[src/rtl/arp_transmit_pkg.sv]
// rtl/arp_transmit_pkg.sv - shared Ethernet/ARP constants, request record and FSM state type
package arp_transmit_pkg;

    localparam logic [15:0] ETH_TYPE_ARP    = 16'h0806;
    localparam logic [15:0] ARP_HTYPE       = 16'h0001;
    localparam logic [15:0] ARP_PTYPE       = 16'h0800;
    localparam logic [7:0]  ARP_HLEN        = 8'h06;
    localparam logic [7:0]  ARP_PLEN        = 8'h04;
    localparam logic [15:0] ARP_OP_REQ      = 16'h0001;
    localparam logic [15:0] ARP_OP_REP      = 16'h0002;
    localparam int          ARP_FRAME_WORDS = 15;

    // op: 0 = request, 1 = reply
    typedef struct packed {
        logic        op;
        logic [47:0] hwaddr;
        logic [31:0] ipaddr;
    } arp_req_t;

    typedef enum logic [1:0] {
        ST_IDLE,
        ST_SEND,
        ST_GAP
    } tx_state_t;

endpackage

[src/rtl/arp_transmit_if.sv]
// rtl/arp_transmit_if.sv - request, own-address and transmit stream signals of the ARP transmitter
interface arp_transmit_if;
    logic        reqvalid;
    logic        reqop;
    logic [47:0] reqhwaddr;
    logic [31:0] reqipaddr;
    logic [47:0] inthwaddr;
    logic [31:0] intipaddr;
    logic        txready;
    logic        validout;
    logic        sof;
    logic        eof;
    logic [31:0] dataout;
    logic        busy;
    logic        dropped;

    modport slave (
        input  reqvalid, reqop, reqhwaddr, reqipaddr, inthwaddr, intipaddr, txready,
        output validout, sof, eof, dataout, busy, dropped
    );

    modport master (
        output reqvalid, reqop, reqhwaddr, reqipaddr, inthwaddr, intipaddr, txready,
        input  validout, sof, eof, dataout, busy, dropped
    );
endinterface

[src/rtl/arp_tx_slot.sv]
// rtl/arp_tx_slot.sv - one-entry request hold register with full flag and drop pulse
module arp_tx_slot
    import arp_transmit_pkg::*;
(
    input  logic     clock,
    input  logic     reset,
    input  logic     wr,
    input  arp_req_t wr_req,
    input  logic     own_ip_zero,
    input  logic     take,
    output logic     full,
    output arp_req_t rd_req,
    output logic     dropped
);

    // A take frees the slot in the same cycle, so a coincident write is accepted.
    always_ff @(posedge clock) begin
        if (reset) begin
            full    <= 1'b0;
            rd_req  <= '0;
            dropped <= 1'b0;
        end else begin
            dropped <= 1'b0;
            if (take) begin
                full <= 1'b0;
            end
            if (wr) begin
                if (wr_req.op && own_ip_zero) begin
                    dropped <= 1'b1;
                end else if (full && !take) begin
                    dropped <= 1'b1;
                end else begin
                    full   <= 1'b1;
                    rd_req <= wr_req;
                end
            end
        end
    end

endmodule

[src/rtl/arp_transmit.sv]
// rtl/arp_transmit.sv - builds and streams 60-byte ARP request/reply frames as 32-bit words
module arp_transmit
    import arp_transmit_pkg::*;
#(
    parameter int IFG_CYCLES = 3
) (
    input logic            clock,
    input logic            reset,
    arp_transmit_if.slave  bus
);

    localparam logic [3:0] LAST_WORD = 4'(ARP_FRAME_WORDS - 1);
    // GAP covers IFG_CYCLES-1 cycles; the IDLE cycle that launches the next frame is the last idle one.
    localparam logic [7:0] GAP_LAST  = 8'((IFG_CYCLES > 1) ? IFG_CYCLES - 2 : 0);

    tx_state_t   state;
    logic [3:0]  wc;
    logic [7:0]  gcnt;
    logic        validout_r, sof_r, eof_r;
    logic [31:0] dataout_r;
    arp_req_t    f_req;
    logic [47:0] f_hw;
    logic [31:0] f_ip;

    logic        slot_full, slot_dropped, take;
    arp_req_t    slot_req, in_req;

    arp_req_t    src_req;
    logic [47:0] src_hw, da, tha;
    logic [31:0] src_ip, word_nxt;
    logic [15:0] oper;
    logic [3:0]  idx;

    assign in_req = '{op: bus.reqop, hwaddr: bus.reqhwaddr, ipaddr: bus.reqipaddr};
    assign take   = (state == ST_IDLE) && slot_full;

    arp_tx_slot u_slot (
        .clock       (clock),
        .reset       (reset),
        .wr          (bus.reqvalid),
        .wr_req      (in_req),
        .own_ip_zero (bus.intipaddr == 32'd0),
        .take        (take),
        .full        (slot_full),
        .rd_req      (slot_req),
        .dropped     (slot_dropped)
    );

    // In IDLE the first word comes straight from the slot and live own addresses.
    always_comb begin
        src_req = f_req;
        src_hw  = f_hw;
        src_ip  = f_ip;
        idx     = wc + 4'd1;
        if (state == ST_IDLE) begin
            src_req = slot_req;
            src_hw  = bus.inthwaddr;
            src_ip  = bus.intipaddr;
            idx     = 4'd0;
        end
        da   = src_req.op ? src_req.hwaddr : 48'hFFFF_FFFF_FFFF;
        tha  = src_req.op ? src_req.hwaddr : 48'h0;
        oper = src_req.op ? ARP_OP_REP : ARP_OP_REQ;
        case (idx)
            4'd0:    word_nxt = da[47:16];
            4'd1:    word_nxt = {da[15:0], src_hw[47:32]};
            4'd2:    word_nxt = src_hw[31:0];
            4'd3:    word_nxt = {ETH_TYPE_ARP, ARP_HTYPE};
            4'd4:    word_nxt = {ARP_PTYPE, ARP_HLEN, ARP_PLEN};
            4'd5:    word_nxt = {oper, src_hw[47:32]};
            4'd6:    word_nxt = src_hw[31:0];
            4'd7:    word_nxt = src_ip;
            4'd8:    word_nxt = tha[47:16];
            4'd9:    word_nxt = {tha[15:0], src_req.ipaddr[31:16]};
            4'd10:   word_nxt = {src_req.ipaddr[15:0], 16'h0000};
            default: word_nxt = 32'h0;
        endcase
    end

    always_ff @(posedge clock) begin
        if (reset) begin
            state      <= ST_IDLE;
            wc         <= 4'd0;
            gcnt       <= 8'd0;
            validout_r <= 1'b0;
            sof_r      <= 1'b0;
            eof_r      <= 1'b0;
            dataout_r  <= 32'd0;
            f_req      <= '0;
            f_hw       <= 48'd0;
            f_ip       <= 32'd0;
        end else begin
            case (state)
                ST_IDLE: begin
                    if (slot_full) begin
                        state      <= ST_SEND;
                        f_req      <= slot_req;
                        f_hw       <= bus.inthwaddr;
                        f_ip       <= bus.intipaddr;
                        wc         <= 4'd0;
                        validout_r <= 1'b1;
                        sof_r      <= 1'b1;
                        eof_r      <= 1'b0;
                        dataout_r  <= word_nxt;
                    end
                end
                ST_SEND: begin
                    if (bus.txready) begin
                        if (wc == LAST_WORD) begin
                            state      <= (IFG_CYCLES > 1) ? ST_GAP : ST_IDLE;
                            gcnt       <= 8'd0;
                            wc         <= 4'd0;
                            validout_r <= 1'b0;
                            sof_r      <= 1'b0;
                            eof_r      <= 1'b0;
                            dataout_r  <= 32'd0;
                        end else begin
                            wc        <= idx;
                            sof_r     <= 1'b0;
                            eof_r     <= (idx == LAST_WORD);
                            dataout_r <= word_nxt;
                        end
                    end
                end
                ST_GAP: begin
                    if (gcnt == GAP_LAST) begin
                        state <= ST_IDLE;
                    end else begin
                        gcnt <= gcnt + 8'd1;
                    end
                end
                default: state <= ST_IDLE;
            endcase
        end
    end

    assign bus.validout = validout_r;
    assign bus.sof      = sof_r;
    assign bus.eof      = eof_r;
    assign bus.dataout  = dataout_r;
    assign bus.busy     = (state != ST_IDLE);
    assign bus.dropped  = slot_dropped;

endmodule
[src/flat_wrapper.sv]
// flat-port wrapper written by rule: the top's interface ports become plain ports
module arp_transmit_flat import arp_transmit_pkg::*;
#(
    parameter int IFG_CYCLES = 3
)
  (clock, reset, bus_reqvalid, bus_reqop, bus_reqhwaddr, bus_reqipaddr, bus_inthwaddr, bus_intipaddr, bus_txready, bus_validout, bus_sof, bus_eof, bus_dataout, bus_busy, bus_dropped);
  arp_transmit_if bus_i ();
  input logic clock;
  input logic reset;
  input wire logic [$bits(bus_i.reqvalid)-1:0] bus_reqvalid;
  input wire logic [$bits(bus_i.reqop)-1:0] bus_reqop;
  input wire logic [$bits(bus_i.reqhwaddr)-1:0] bus_reqhwaddr;
  input wire logic [$bits(bus_i.reqipaddr)-1:0] bus_reqipaddr;
  input wire logic [$bits(bus_i.inthwaddr)-1:0] bus_inthwaddr;
  input wire logic [$bits(bus_i.intipaddr)-1:0] bus_intipaddr;
  input wire logic [$bits(bus_i.txready)-1:0] bus_txready;
  output wire logic [$bits(bus_i.validout)-1:0] bus_validout;
  output wire logic [$bits(bus_i.sof)-1:0] bus_sof;
  output wire logic [$bits(bus_i.eof)-1:0] bus_eof;
  output wire logic [$bits(bus_i.dataout)-1:0] bus_dataout;
  output wire logic [$bits(bus_i.busy)-1:0] bus_busy;
  output wire logic [$bits(bus_i.dropped)-1:0] bus_dropped;
  assign bus_i.reqvalid = bus_reqvalid;
  assign bus_i.reqop = bus_reqop;
  assign bus_i.reqhwaddr = bus_reqhwaddr;
  assign bus_i.reqipaddr = bus_reqipaddr;
  assign bus_i.inthwaddr = bus_inthwaddr;
  assign bus_i.intipaddr = bus_intipaddr;
  assign bus_i.txready = bus_txready;
  assign bus_validout = bus_i.validout;
  assign bus_sof = bus_i.sof;
  assign bus_eof = bus_i.eof;
  assign bus_dataout = bus_i.dataout;
  assign bus_busy = bus_i.busy;
  assign bus_dropped = bus_i.dropped;
  arp_transmit #(.IFG_CYCLES(IFG_CYCLES)) u_core (.clock(clock), .reset(reset), .bus(bus_i));
endmodule
[config.mk]
export PLATFORM = asap7
export DESIGN_NAME = arp_transmit_flat
export DESIGN_NICKNAME = d
export VERILOG_FILES = /design/src/rtl/arp_transmit_pkg.sv /design/src/rtl/arp_transmit_if.sv /design/src/rtl/arp_tx_slot.sv /design/src/rtl/arp_transmit.sv /design/src/flat_wrapper.sv
export SDC_FILE = /design/constraint.sdc
export NUM_CORES = 1
export LEC_CHECK = 0
export BUFFER_PORTS_ARGS = -buffer_cell BUFx2_ASAP7_75t_R
export CAP_MARGIN = 30
export CORE_MARGIN = 2.5
export CORE_UTILIZATION = 40
export CORNER = WC
export DETAILED_ROUTE_END_ITERATION = 8
export PLACE_DENSITY = 0.65
export SLEW_MARGIN = 30
export SYNTH_ARGS = -nofsm -noshare
export SYNTH_HDL_FRONTEND = slang
export SYNTH_SLANG_ARGS = --single-unit
[constraint.sdc]
# times in ps, capacitances in fF
create_clock -name clock -period 1226 [get_ports clock]
set_clock_uncertainty 20 [all_clocks]
set_input_delay 306.5 -clock clock [delete_from_list [all_inputs] [get_ports clock]]
set_output_delay 306.5 -clock clock [all_outputs]
set_load 0.5 [all_outputs]
== After elaboration in Yosys (flattened, before gate mapping) ==
Cells that the tools add are included.
Cells by class
  add/sub/neg operators: 2
  eq/ne operators: 20
  muxes and demuxes: 41
  bitwise operators: 3
  reduce and logical (&&, ||, !) cells: 18
Operators with widths (number)
  $pmux 32 s10: 1
  $mux 48: 3
  $mux 32: 4
  $mux 81: 1
  $pmux 32 s2: 1
  $logic_not 32->1: 1
  $mux 8: 3
  $eq 4x4->1 const B: 5
  $eq 4x3->1 const B: 4
  $mux 4: 4
  $pmux 8 s2: 1
  $mux 1: 13
  $reduce_and 4->1: 3
  $mux 2: 5
  $add 8x1->8 const B: 1
  $eq 4x2->1 const B: 2
  $eq 8x1->1 const B: 1
  $pmux 4 s2: 1
  $ne 2x2->1 const B: 3
  $pmux 1 s2: 3
  $pmux 2 s3: 1
  $reduce_and 3->1: 2
  $reduce_bool 2->1: 3
  $add 4x1->4 const B: 1
  11 further kinds: 17
Storage, ports and cells
  flip-flop bits (word level): 293
  output and inout port bits: 37

== Longest topological paths before layout ==
Gate-level depths: netlist of the first run.
  word-level depth: 8
  gate-level depth with buffers: 9

== By module ==
From an unflattened synthesis of the first run, not the netlist that was laid out.
Second synthesis, totals
  cell total of the unflattened synthesis: 1702
  area, all modules: 216.426 um2
Modules (own cells, without submodules)
  arp_transmit: times used 1, cells each 1233, area an instance 158.135 um2, seq. area each 61.236 um2
  arp_tx_slot: times used 1, cells each 469, area an instance 58.291 um2, seq. area each 24.203 um2

== Worst setup path after synthesis of the first run ==
OpenSTA, ideal clock, no wires.
  path kind: in2reg
  start: input port bus_intipaddr[12]
  end: register u_core.u_slot.rd_req[10] in the netlist's numbering
  library setup time: 28.3 ps
  arrival: 617.2 ps
  data required time: 1177.7 ps
  setup slack: 560.5 ps
  cell stages on the path: 7
  path buffers: 2
  cell sequence: OR4x1 NOR3x1 AND4x1 BUFx2 BUFx2 AO221x1 OA21x2
Between the ends
  word-level cells in the longest chain between the ends: 4
Ends and longest elaborated chain
  from (decl): line flat_wrapper.sv:15  | input wire logic [$bits(bus_i.intipaddr)-1:0] bus_intipaddr;
  $logic_not 32->1: line arp_transmit.sv:42  | .own_ip_zero (bus.intipaddr == 32'd0),
  $logic_and 1x1->1: line arp_tx_slot.sv:28  | if (wr_req.op && own_ip_zero) begin
  $not 1->1 (no source line)
  $reduce_and 3->1 (no source line)
  to (signal assigned): line arp_tx_slot.sv:34  | rd_req <= wr_req;
  to (decl): line arp_tx_slot.sv:12  | output arp_req_t rd_req,
Every way passes these cells.
A chain may end at the register's enable or synchronous reset.

== Worst setup path after layout of the first run ==
  start: register u_core.state[1]
  end: output port bus_busy
Between the ends
  word-level cells in the longest chain between the ends: 1
Ends and longest elaborated chain
  from (decl): line arp_transmit.sv:16  | tx_state_t state;
  from (signal assigned): line arp_transmit.sv:110  | state <= (IFG_CYCLES > 1) ? ST_GAP : ST_IDLE;
  $reduce_bool 2->1: line arp_transmit.sv:141  | assign bus.busy = (state != ST_IDLE);
  to (decl): line flat_wrapper.sv:21  | output wire logic [$bits(bus_i.busy)-1:0] bus_busy;
Every way passes these cells.

==> flow_summary.toml, run 1 <==
[outcome]
outcome = "finished clean"

[drt]
drtIter0Drc = 624
drt_drc_violations_left = 0
vias = 15300
m4_wirelength_um = 719
detail-route-antenna-nets = 0
wl_m2_um = 2200
drt-vias-per-instance = 8.42
wl_um = 5730
drt_first_pass_iters = 4
wl_per_cell_um = 3.16
m3_length_um = 2520

[critical_path]
worst_case_register_to_register_setup_slack_ps = 429
worst_setup_path_end_kind = "primary output"
timing.critical_path.slowest_stage_cell = "DFFHQNx2"
crit_path_max_fanout = 30
path_class = "reg -> out"
worst_setup_path_start_kind = "flop"
cp_data_required_time_ps = 900
cpPeakStageDelay_ps = 165
critical_path.cell_chain = "AND2x4 -> INVx2 -> BUFx2"
worstPathArrival_ps = 527

[sta]
achievable-frequency_mhz = 1170
finalHoldViolCount = 0
setup-violations-final = 0
final_min_period_over_clock_period = 0.697
clock_period_minus_final_worst_setup_slack_ps = 854
timing_worst_slew_pin_value_ps = 226
worst_slew_margin_rel = 0.294
timing.final.max_slew_violations = 0
unrepaired_setup_endpoints_after_global_routing = "false"
setup-tns-final_ps = 0

[placed_design]
detailedPlacementHpwl_um = 4130
numPortBuffers = 201
place_congestion = 0.571
placed_insts = 1775

[power_and_ir_drop]
power.density_cell_area_nw_per_um2 = 2350
static-leakage-power_nw = 2650
irDropWorstVdd_v = 0.000927

[cts]
clk_pin_slew_worst_paths_ps = 22
deepest_level_of_the_cts_h_tree = 1
cts_buffers = 18
cts.path.max_buffers = 3
tritoncts = "done"
cts_resized = 0
cts_hold_buf = 0
clock_latency_of_the_later_clocked_register_in_the_worst_skew_pair_ps = 128
post-cts-setup-buffer-count = 0
tritoncts_num_sinks = 293
cts-root-buf = "BUFx8"

[cells_and_area]
post-route-util = 0.427
fraction_of_layout_instances_using_a_drive_strength_above_1 = 0.400
filler_cell_count = 2547
layout.cells.non_filler = 1816
diodes = 0
final_net_count = 1802
flow.area_growth_from_synthesis_pct = 4.69

[floorplan]
die-area_um2 = 802
fp.coreArea_um2 = 534
floorplan.die.height_um = 28.3
die_width_um = 28.3
rows = 85
num_io_pins = 202
initial_utilization = 0.407

[global_routing]
grt_pass1_vias = 13400
grt_util_overall = 0.0814
grt_first_pass_wirelength_um = 8200
grt_remaining_overflow = 0
grt_start_max_net_pins = 92

[synthesis]
postSynthRegisterBits = 293
netlist_area_um2 = 218
mappedNetlistNets = 1852
postSynthAreaPerCell_um2 = 0.129
synth_top_cell_area_share = 0.393
postSynth.topFlopCell = "DFFHQNx1"
synth.distinct_cells = 33
yosysSeqAreaShare = 0.393
synth_top_area_cell = "DFFHQNx1"
synth_cells = 1687
ys_top_cells_by_area = "DFFHQNx1 (39%), BUFx2 (9.9%), OA211x2 (9.9%)"
synth_async_sr_flop_share = 0
yosys_warnings = 1

[hold_path]
path_class_of_the_lowest_slack_min_delay_path = "reg -> reg"

[job]
drv_cap = 0
[metrics by stage]
step	worst slack, ps	cell area (µm²)	power [W]	hold WS, ps
floorplan	560	218	0.000361	62.8
global placement	400	216	0.000372	66.0
detailed placement	410	218	0.000374	65.0
CTS	370	225	0.000534	66.4
global route	355	228	0.000549	68.4
finish	372	228	0.000535	65.5
[worst max-delay path, delay by kind of cell (launching register included)]
family,cells,cell delay (ps)
buffers and inverters,2,147
DFF,1,165
and+or+nand+nor,1,80
[power by group]
group / internal, W / switching (W) / total (W)
sequential: 0.000249 / 0.0000168 / 0.000267
combinational: 0.0000552 / 0.0000462 / 0.000103
clock: 0.0000870 / 0.0000781 / 0.000165
[registers in the layout, summed over array words and instances (netlist names), 2 cells and up]
register / cells
u_core.f_hw: 48
u_core.bus.dataout: 32
u_core.u_slot.rd_req: 81
u_core.f_ip: 32
u_core.wc: 4
u_core.state: 2
u_core.f_req: 81
u_core.gcnt: 8
[layout make-up]
class / instances / area [µm²] / share of cell area
multi-input cells: 944 / 103 / 0.450
flip-flops and latches: 293 / 85.5 / 0.375
repair buffers: 244 / 21.8 / 0.0958
clock buffers: 26 / 6.52 / 0.0286
inverters: 136 / 6.01 / 0.0264
well taps: 170 / 4.96 / 0.0218
clock inverters: 3 / 0.467 / 0.00205
[cell families (layout without fill, tap and decap cells)]
kind of cell / after synthesis / count (layout) / synth area share
compound gates: 534 / 534 / 0.302
buf+inv: 450 / 409 / 0.136
flops: 293 / 293 / 0.393
simple gates: 410 / 410 / 0.169
[cells in the final DEF, fill, tap and decap left out, types with 5 or more instances in the layout]
| master | n |
|---|---|
| AND2x2 | 11 |
| AND3x1 | 55 |
| AND4x1 | 17 |
| AND5x1 | 5 |
| AO21x1 | 52 |
| AO221x1 | 86 |
| AOI211x1 | 10 |
| AOI21x1 | 9 |
| AOI221x1 | 23 |
| BUFx16f | 24 |
| BUFx2 | 214 |
| BUFx6f | 9 |
| DFFHQNx1 | 291 |
| INVx1 | 134 |
| NAND2x1 | 177 |
| NOR2x1 | 90 |
| OA211x2 | 185 |
| OA21x2 | 119 |
| OA222x2 | 7 |
| OA22x2 | 34 |
| OR2x2 | 19 |
| OR3x1 | 15 |
| OR4x1 | 16 |
[worst paths after layout]
check                                 to  cells after the start              startpoint
hold / removal    u_core.bus.dataout[11]                      1  u_core.bus.dataout[11]
setup / recovery                bus_busy                      3         u_core.state[1]
hold reg to reg   u_core.bus.dataout[11]                      1  u_core.bus.dataout[11]
setup reg to reg   u_core.bus.dataout[9]                      7         u_core.state[1]
[routing by layer]
metal  vias to the layer above  GRT usage
M4                         156     0.0347
M2                        8373      0.188
M6                           0          0
M3                        1060      0.151
M1                        5692          -
M7                           -          0
M5                           2     0.0260
[Yosys cell counts (3+ instances only)]
cell type,count
BUFx2,296
DFFHQNx1,293
OA211x2,185
NAND2x1,177
INVx1,135
OA21x2,119
NOR2x1,90
AO221x1,86
AND3x1,55
AO21x1,53
OA22x2,34
AOI221x1,23
OR2x2,19
AND4x1,17
OR4x1,16
OR3x1,15
AND2x2,11
AOI211x1,10
AOI21x1,9
BUFx3,8
BUFx6f,7
OA222x2,7
AND5x1,5
BUFx4f,3
Note: power is estimated with default switching activity, not from simulation.
==> run 2: changes to the inputs <==
Settings changed: ABC_AREA set to 1.
Clock period 1226 ps to 808 ps, I/O delays scaled along.
==> flow_summary.toml, run 2 <==
[outcome]
outcome = "finished clean"

[synthesis]
netlist_area_um2 = 246
synthSimpleGateAreaFrac = 0.190
postSynthRegisterBits = 293
synth_comb_area_leader = "compound AO/OA/AOI/OAI gates"
synth_top_area_cell = "DFFHQNx1"
postSynthAreaPerCell_um2 = 0.122
synth-adder-area-share = 0
synth_async_sr_flop_share = 0
yosysSeqAreaShare = 0.347
synth.most_common_cell = "OA21x2"
synth-compound-area-share = 0.358
synth_cells = 2021
synth_commonest_cells = "OA21x2 (302), DFFHQNx1 (293), INVx1 (289), AO21x1 (200), AOI21x1 (177)"
yosys_warnings = 1
synth_xor_area_frac = 0
postSynth.topFlopCell = "DFFHQNx1"
synth_top_cell_area_share = 0.347
synth.distinct_cells = 30
mappedNetlistNets = 2186
ys_top_cells_by_area = "DFFHQNx1 (35%), OA21x2 (13%), AOI21x1 (8.4%)"

[sta]
final_min_period_over_clock_period = 0.964
unrepaired_setup_endpoints_after_global_routing = "false"
worst_path_setup_slack_after_routing_ps = 29.5
finalHoldViolCount = 0
achievable-frequency_mhz = 1280
timing.final.max_slew_violations = 0
hold-worst-slack_ps = 56.7
setup-tns-final_ps = 0
setup-violations-final = 0
timing_worst_slew_pin_value_ps = 219
worst_slew_margin_rel = 0.317
clock_period_minus_final_worst_setup_slack_ps = 779

[critical_path]
worst_setup_path_end_kind = "primary output"
worst_setup_path_start_kind = "flop"
worst_path_dominant_cell_family = "buffers and inverters"
buffer_and_inverter_count_on_the_worst_path = 2
reg2reg_from = "u_core.state[1]"
cpPeakStageDelay_ps = 150
setup.worst_path.start = "u_core.state[1]"
worstPathArrival_ps = 557
worstRegToRegCells = 8
crit_path_max_fanout = 48
timing.critical_path.slowest_stage_cell = "DFFHQNx3"
path_class = "reg -> out"
critical_path.cell_chain = "NAND2x1 -> BUFx5 -> BUFx2"
path_depth = 3
cp_data_required_time_ps = 586

[cts]
cts-root-buf = "BUFx8"
tritoncts = "done"
cts_buffers = 18
clk_pin_slew_worst_paths_ps = 24
post-cts-setup-buffer-count = 0
cts_resized = 0
cts_hold_buf = 0
deepest_level_of_the_cts_h_tree = 1
tritoncts_num_sinks = 293
cts.path.max_buffers = 3
clock_latency_of_the_later_clocked_register_in_the_worst_skew_pair_ps = 128

[power_and_ir_drop]
power.density_cell_area_nw_per_um2 = 3870
comb_power_share = 0.332
seq_power_share = 0.401
irDropWorstVdd_v = 0.00161
static-leakage-power_nw = 3220
internal_dissipation_w = 0.000700
power.net_switching_w = 0.000342
clockPowerShare = 0.266
sw_frac_of_total = 0.327

[cells_and_area]
post-route-util = 0.445
layout.cells.non_filler = 2329
final_net_count = 2300
fraction_of_layout_instances_using_a_drive_strength_above_1 = 0.293
diodes = 0
mostFrequentLayoutCell = "OA21x2"
final-seq-area_um2 = 85.5
reg.largest.list = "u_core.f_req x81, u_core.u_slot.rd_req x81, u_core.f_hw x48"
layout.cells.most_common_list = "OA21x2 (302), DFFHQNx1 (291), INVx1 (286)"
flow.area_growth_from_synthesis_pct = 9.72
multi_input_comb_area_um2 = 135
filler_cell_count = 3020

[global_routing]
grt_util_overall = 0.0872
grt_pass1_vias = 15900
grt_remaining_overflow = 0
grt_first_pass_wirelength_um = 9820
grt_start_max_net_pins = 90

[job]
drv_cap = 0

[drt]
drt_first_pass_iters = 6
drt-vias-per-instance = 7.86
drt_drc_violations_left = 0
wl_um = 6760
wl_per_cell_um = 2.90
detail-route-antenna-nets = 0
drtIter0Drc = 316
vias = 18300

[placed_design]
placed_insts = 2281
numPortBuffers = 201
pre_cts_slack_ps = 114
place_congestion = 0.577
detailedPlacementHpwl_um = 4980

[floorplan]
rows = 91
die-area_um2 = 889
die_width_um = 29.8
floorplan.die.height_um = 29.8
num_io_pins = 202
initial_utilization = 0.405
fp.coreArea_um2 = 608

[hold_path]
path_class_of_the_lowest_slack_min_delay_path = "reg -> reg"
hold_depth = 1
hold_path_startpoint = "u_core.f_req[8]"
## run 2: worst paths after layout
check | endpoint | slack, ps
max | bus_busy | 29
min reg2reg | u_core.f_req[8] | 57
max reg2reg | u_core.bus.dataout[6] | 88
min | u_core.f_req[8] | 57
## run 2: logic make-up after synthesis
| family | after synthesis |
|---|---|
| AND/OR/NAND/NOR | 439 |
| AO/OA/AOI/OAI | 829 |
| flip-flops | 293 |
| buffers and inverters | 460 |
## run 2: cell type report
class,count,share of cell area
Timing Repair Buffer,262,0.0875
Tap cell,182,0.0196
Sequential cell,293,0.316
Clock buffer,30,0.0282
Inverter,292,0.0481
Multi-Input combinational cell,1268,0.499
Clock inverter,2,0.000648
## run 2: worst register-to-register path, delay by kind of cell, from the launching register on
family / cells / stage delay, ps
buffers and inverters: 2 / 191
flip-flops: 1 / 150
AND/OR/NAND/NOR: 3 / 223
AO/OA/AOI/OAI: 3 / 108
## run 2: through the flow
step	power [W]	area (µm²)
2_1_floorplan	0.000704	246
3_3_place_gp	0.000764	258
3_5_place_dp	0.000765	258
4_1_cts	0.00104	266
5_1_grt	0.00107	270
6_report	0.00104	270
## run 2: power groups by stage
stage                     logic, W  registers, W  clock network [W]
after CTS                 0.000336      0.000420           0.000280
after detailed placement  0.000335      0.000430                  0
after floorplan           0.000280      0.000424                  0
after global routing      0.000363      0.000421           0.000289
after global placement    0.000334      0.000430                  0
final                     0.000347      0.000419           0.000278
## run 2: per-layer routing
| layer | GRT usage | up-vias | routed length (µm) |
|---|---|---|---|
| M7 | 0 | - | 0 |
| M6 | 0 | 0 | 0 |
| M5 | 0.0261 | 0 | 312 |
| M4 | 0.0309 | 156 | 795 |
| M3 | 0.161 | 1146 | 3000 |
| M2 | 0.208 | 10100 | 2660 |
| M1 | - | 6934 | - |
==> run 3: changes to the inputs <==
Settings changed: CAP_MARGIN 30 to 20, CORE_UTILIZATION 40 to 60, PLACE_DENSITY 0.65 to 0.88.
==> flow_summary.toml, run 3 (same netlist as run 2, synthesis figures left out) <==
[outcome]
outcome = "finished clean"

[placed_design]
place_congestion = 0.611
numPortBuffers = 201
placed_inst_area_um2 = 258
pre_cts_slack_ps = 130
detailedPlacementHpwl_um = 4510

[cts]
deepest_level_of_the_cts_h_tree = 2
cts-root-buf = "BUFx4"
tritoncts_num_sinks = 293
post-cts-setup-buffer-count = 0
cts_hold_buf = 0
cts_resized = 0
tritoncts = "done"
clock_latency_of_the_later_clocked_register_in_the_worst_skew_pair_ps = 143
cts_buffers = 38
clk_pin_slew_worst_paths_ps = 23
cts.path.max_buffers = 3

[power_and_ir_drop]
finalPower_w = 0.00105
irDropWorstVdd_v = 0.00179
internal_dissipation_w = 0.000706
power.net_switching_w = 0.000337
power.density_cell_area_nw_per_um2 = 3880
seq_power_share = 0.400
comb_power_share = 0.328
sw_frac_of_total = 0.322
static-leakage-power_nw = 3180
clockPowerShare = 0.273

[sta]
worst_slew_margin_rel = 0.290
worst_path_setup_slack_after_routing_ps = 25.0
finalHoldViolCount = 0
timing_worst_slew_pin_value_ps = 227
final_min_period_over_clock_period = 0.969
clock_period_minus_final_worst_setup_slack_ps = 783
setup-tns-final_ps = 0
unrepaired_setup_endpoints_after_global_routing = "false"
setup-violations-final = 0
achievable-frequency_mhz = 1280
timing.final.max_slew_violations = 0

[critical_path]
worstPathArrival_ps = 561
reg2reg_from = "u_core.state[1]"
worst_r2r_endpoint = "u_core.bus.dataout[10]"
cpPeakStageDelay_ps = 114
path_class = "reg -> out"
cp_data_required_time_ps = 586
worst_case_register_to_register_setup_slack_ps = 164
critical_path.cell_chain = "NAND2x1 -> BUFx3 -> BUFx5 -> BUFx2"
worst_setup_path_end_kind = "primary output"
worst_setup_path_start_kind = "flop"
timing.critical_path.slowest_stage_cell = "DFFHQNx3"
crit_path_max_fanout = 61
worstRegToRegCells = 10

[hold_path]
hold-path-endpoint = "u_core.f_req[5]"
hold_depth = 1
path_class_of_the_lowest_slack_min_delay_path = "reg -> reg"
hold_path_startpoint = "u_core.f_req[5]"

[job]
drv_cap = 0

[floorplan]
fp.coreArea_um2 = 404
initial_utilization = 0.610
rows = 74
floorplan.die.height_um = 25.3
die-area_um2 = 638
die_width_um = 25.3
num_io_pins = 202

[cells_and_area]
post-route-util = 0.668
final_design_area_no_fill_um2 = 269
reg.largest.list = "u_core.f_req x81, u_core.u_slot.rd_req x81, u_core.f_hw x48"
layout.cells.most_common_list = "OA21x2 (302), DFFHQNx1 (291), INVx1 (286)"
final_net_count = 2309
fraction_of_layout_instances_using_a_drive_strength_above_1 = 0.300
diodes = 0
flow.area_growth_from_synthesis_pct = 9.42
mostFrequentLayoutCell = "OA21x2"

[drt]
drt_drc_violations_left = 0
detail-route-antenna-nets = 0
wl_per_cell_um = 2.68
vias = 18600
drt-vias-per-instance = 8.01
drtIter0Drc = 338
drt_first_pass_iters = 6
wl_um = 6210

[global_routing]
grt_util_overall = 0.112
grt_remaining_overflow = 0
grt_pass1_vias = 16500
grt_first_pass_wirelength_um = 9270
grt_start_max_net_pins = 84
==> run 3: worst max path at each step <==
stage	start	endpoint	slack [ps]
finish	u_core.state[1]	bus_busy	25
global route	u_core.state[1]	bus_busy	13
CTS	u_core.state[1]	bus_busy	40
floorplan	bus_intipaddr[11]	u_core.u_slot.dropped	247
detailed placement	bus_intipaddr[7]	u_core.u_slot.rd_req[23]	130
global placement	bus_intipaddr[9]	u_core.u_slot.rd_req[61]	134
==> run 3: cell type report <==
| class | instances | area, µm² |
|---|---|---|
| Inverter | 292 | 13.0 |
| Sequential cell | 293 | 85.5 |
| Clock buffer | 64 | 9.17 |
| Fill cell | 1943 | 134 |
| Timing Repair Buffer | 251 | 22.4 |
| Clock inverter | 2 | 0.146 |
| Multi-Input combinational cell | 1268 | 135 |
| Tap cell | 148 | 4.32 |
==> run 3: critical path, delay by kind of cell (launching register included) <==
kind                   cells  cell delay [ps]
buffers and inverters      3              214
AND/OR/NAND/NOR            1               58
flip-flops                 1              114
==> run 3: power groups by stage <==
stage	clock network [W]	logic [W]	registers (W)
floorplan	0	0.000280	0.000424
global placement	0	0.000326	0.000428
detailed placement	0	0.000335	0.000429
CTS	0.000284	0.000337	0.000418
global route	0.000297	0.000357	0.000420
finish	0.000285	0.000343	0.000418
==> run 3: metal layers <==
layer  vias up  wire length, µm  track usage
M7           -                0            0
M6           0                0            0
M5           0              281       0.0335
M4         179              966       0.0463
M3        1473             2810        0.211
M2        9954             2150        0.258
M1        6966                -            -
==> run 3: through the flow <==
step,hold slack [ps],std cells
floorplan,54.1,2021
global placement,56.8,2236
detailed placement,57.8,2246
CTS,58.0,2312
global route,60.8,2318
finish,57.3,2318
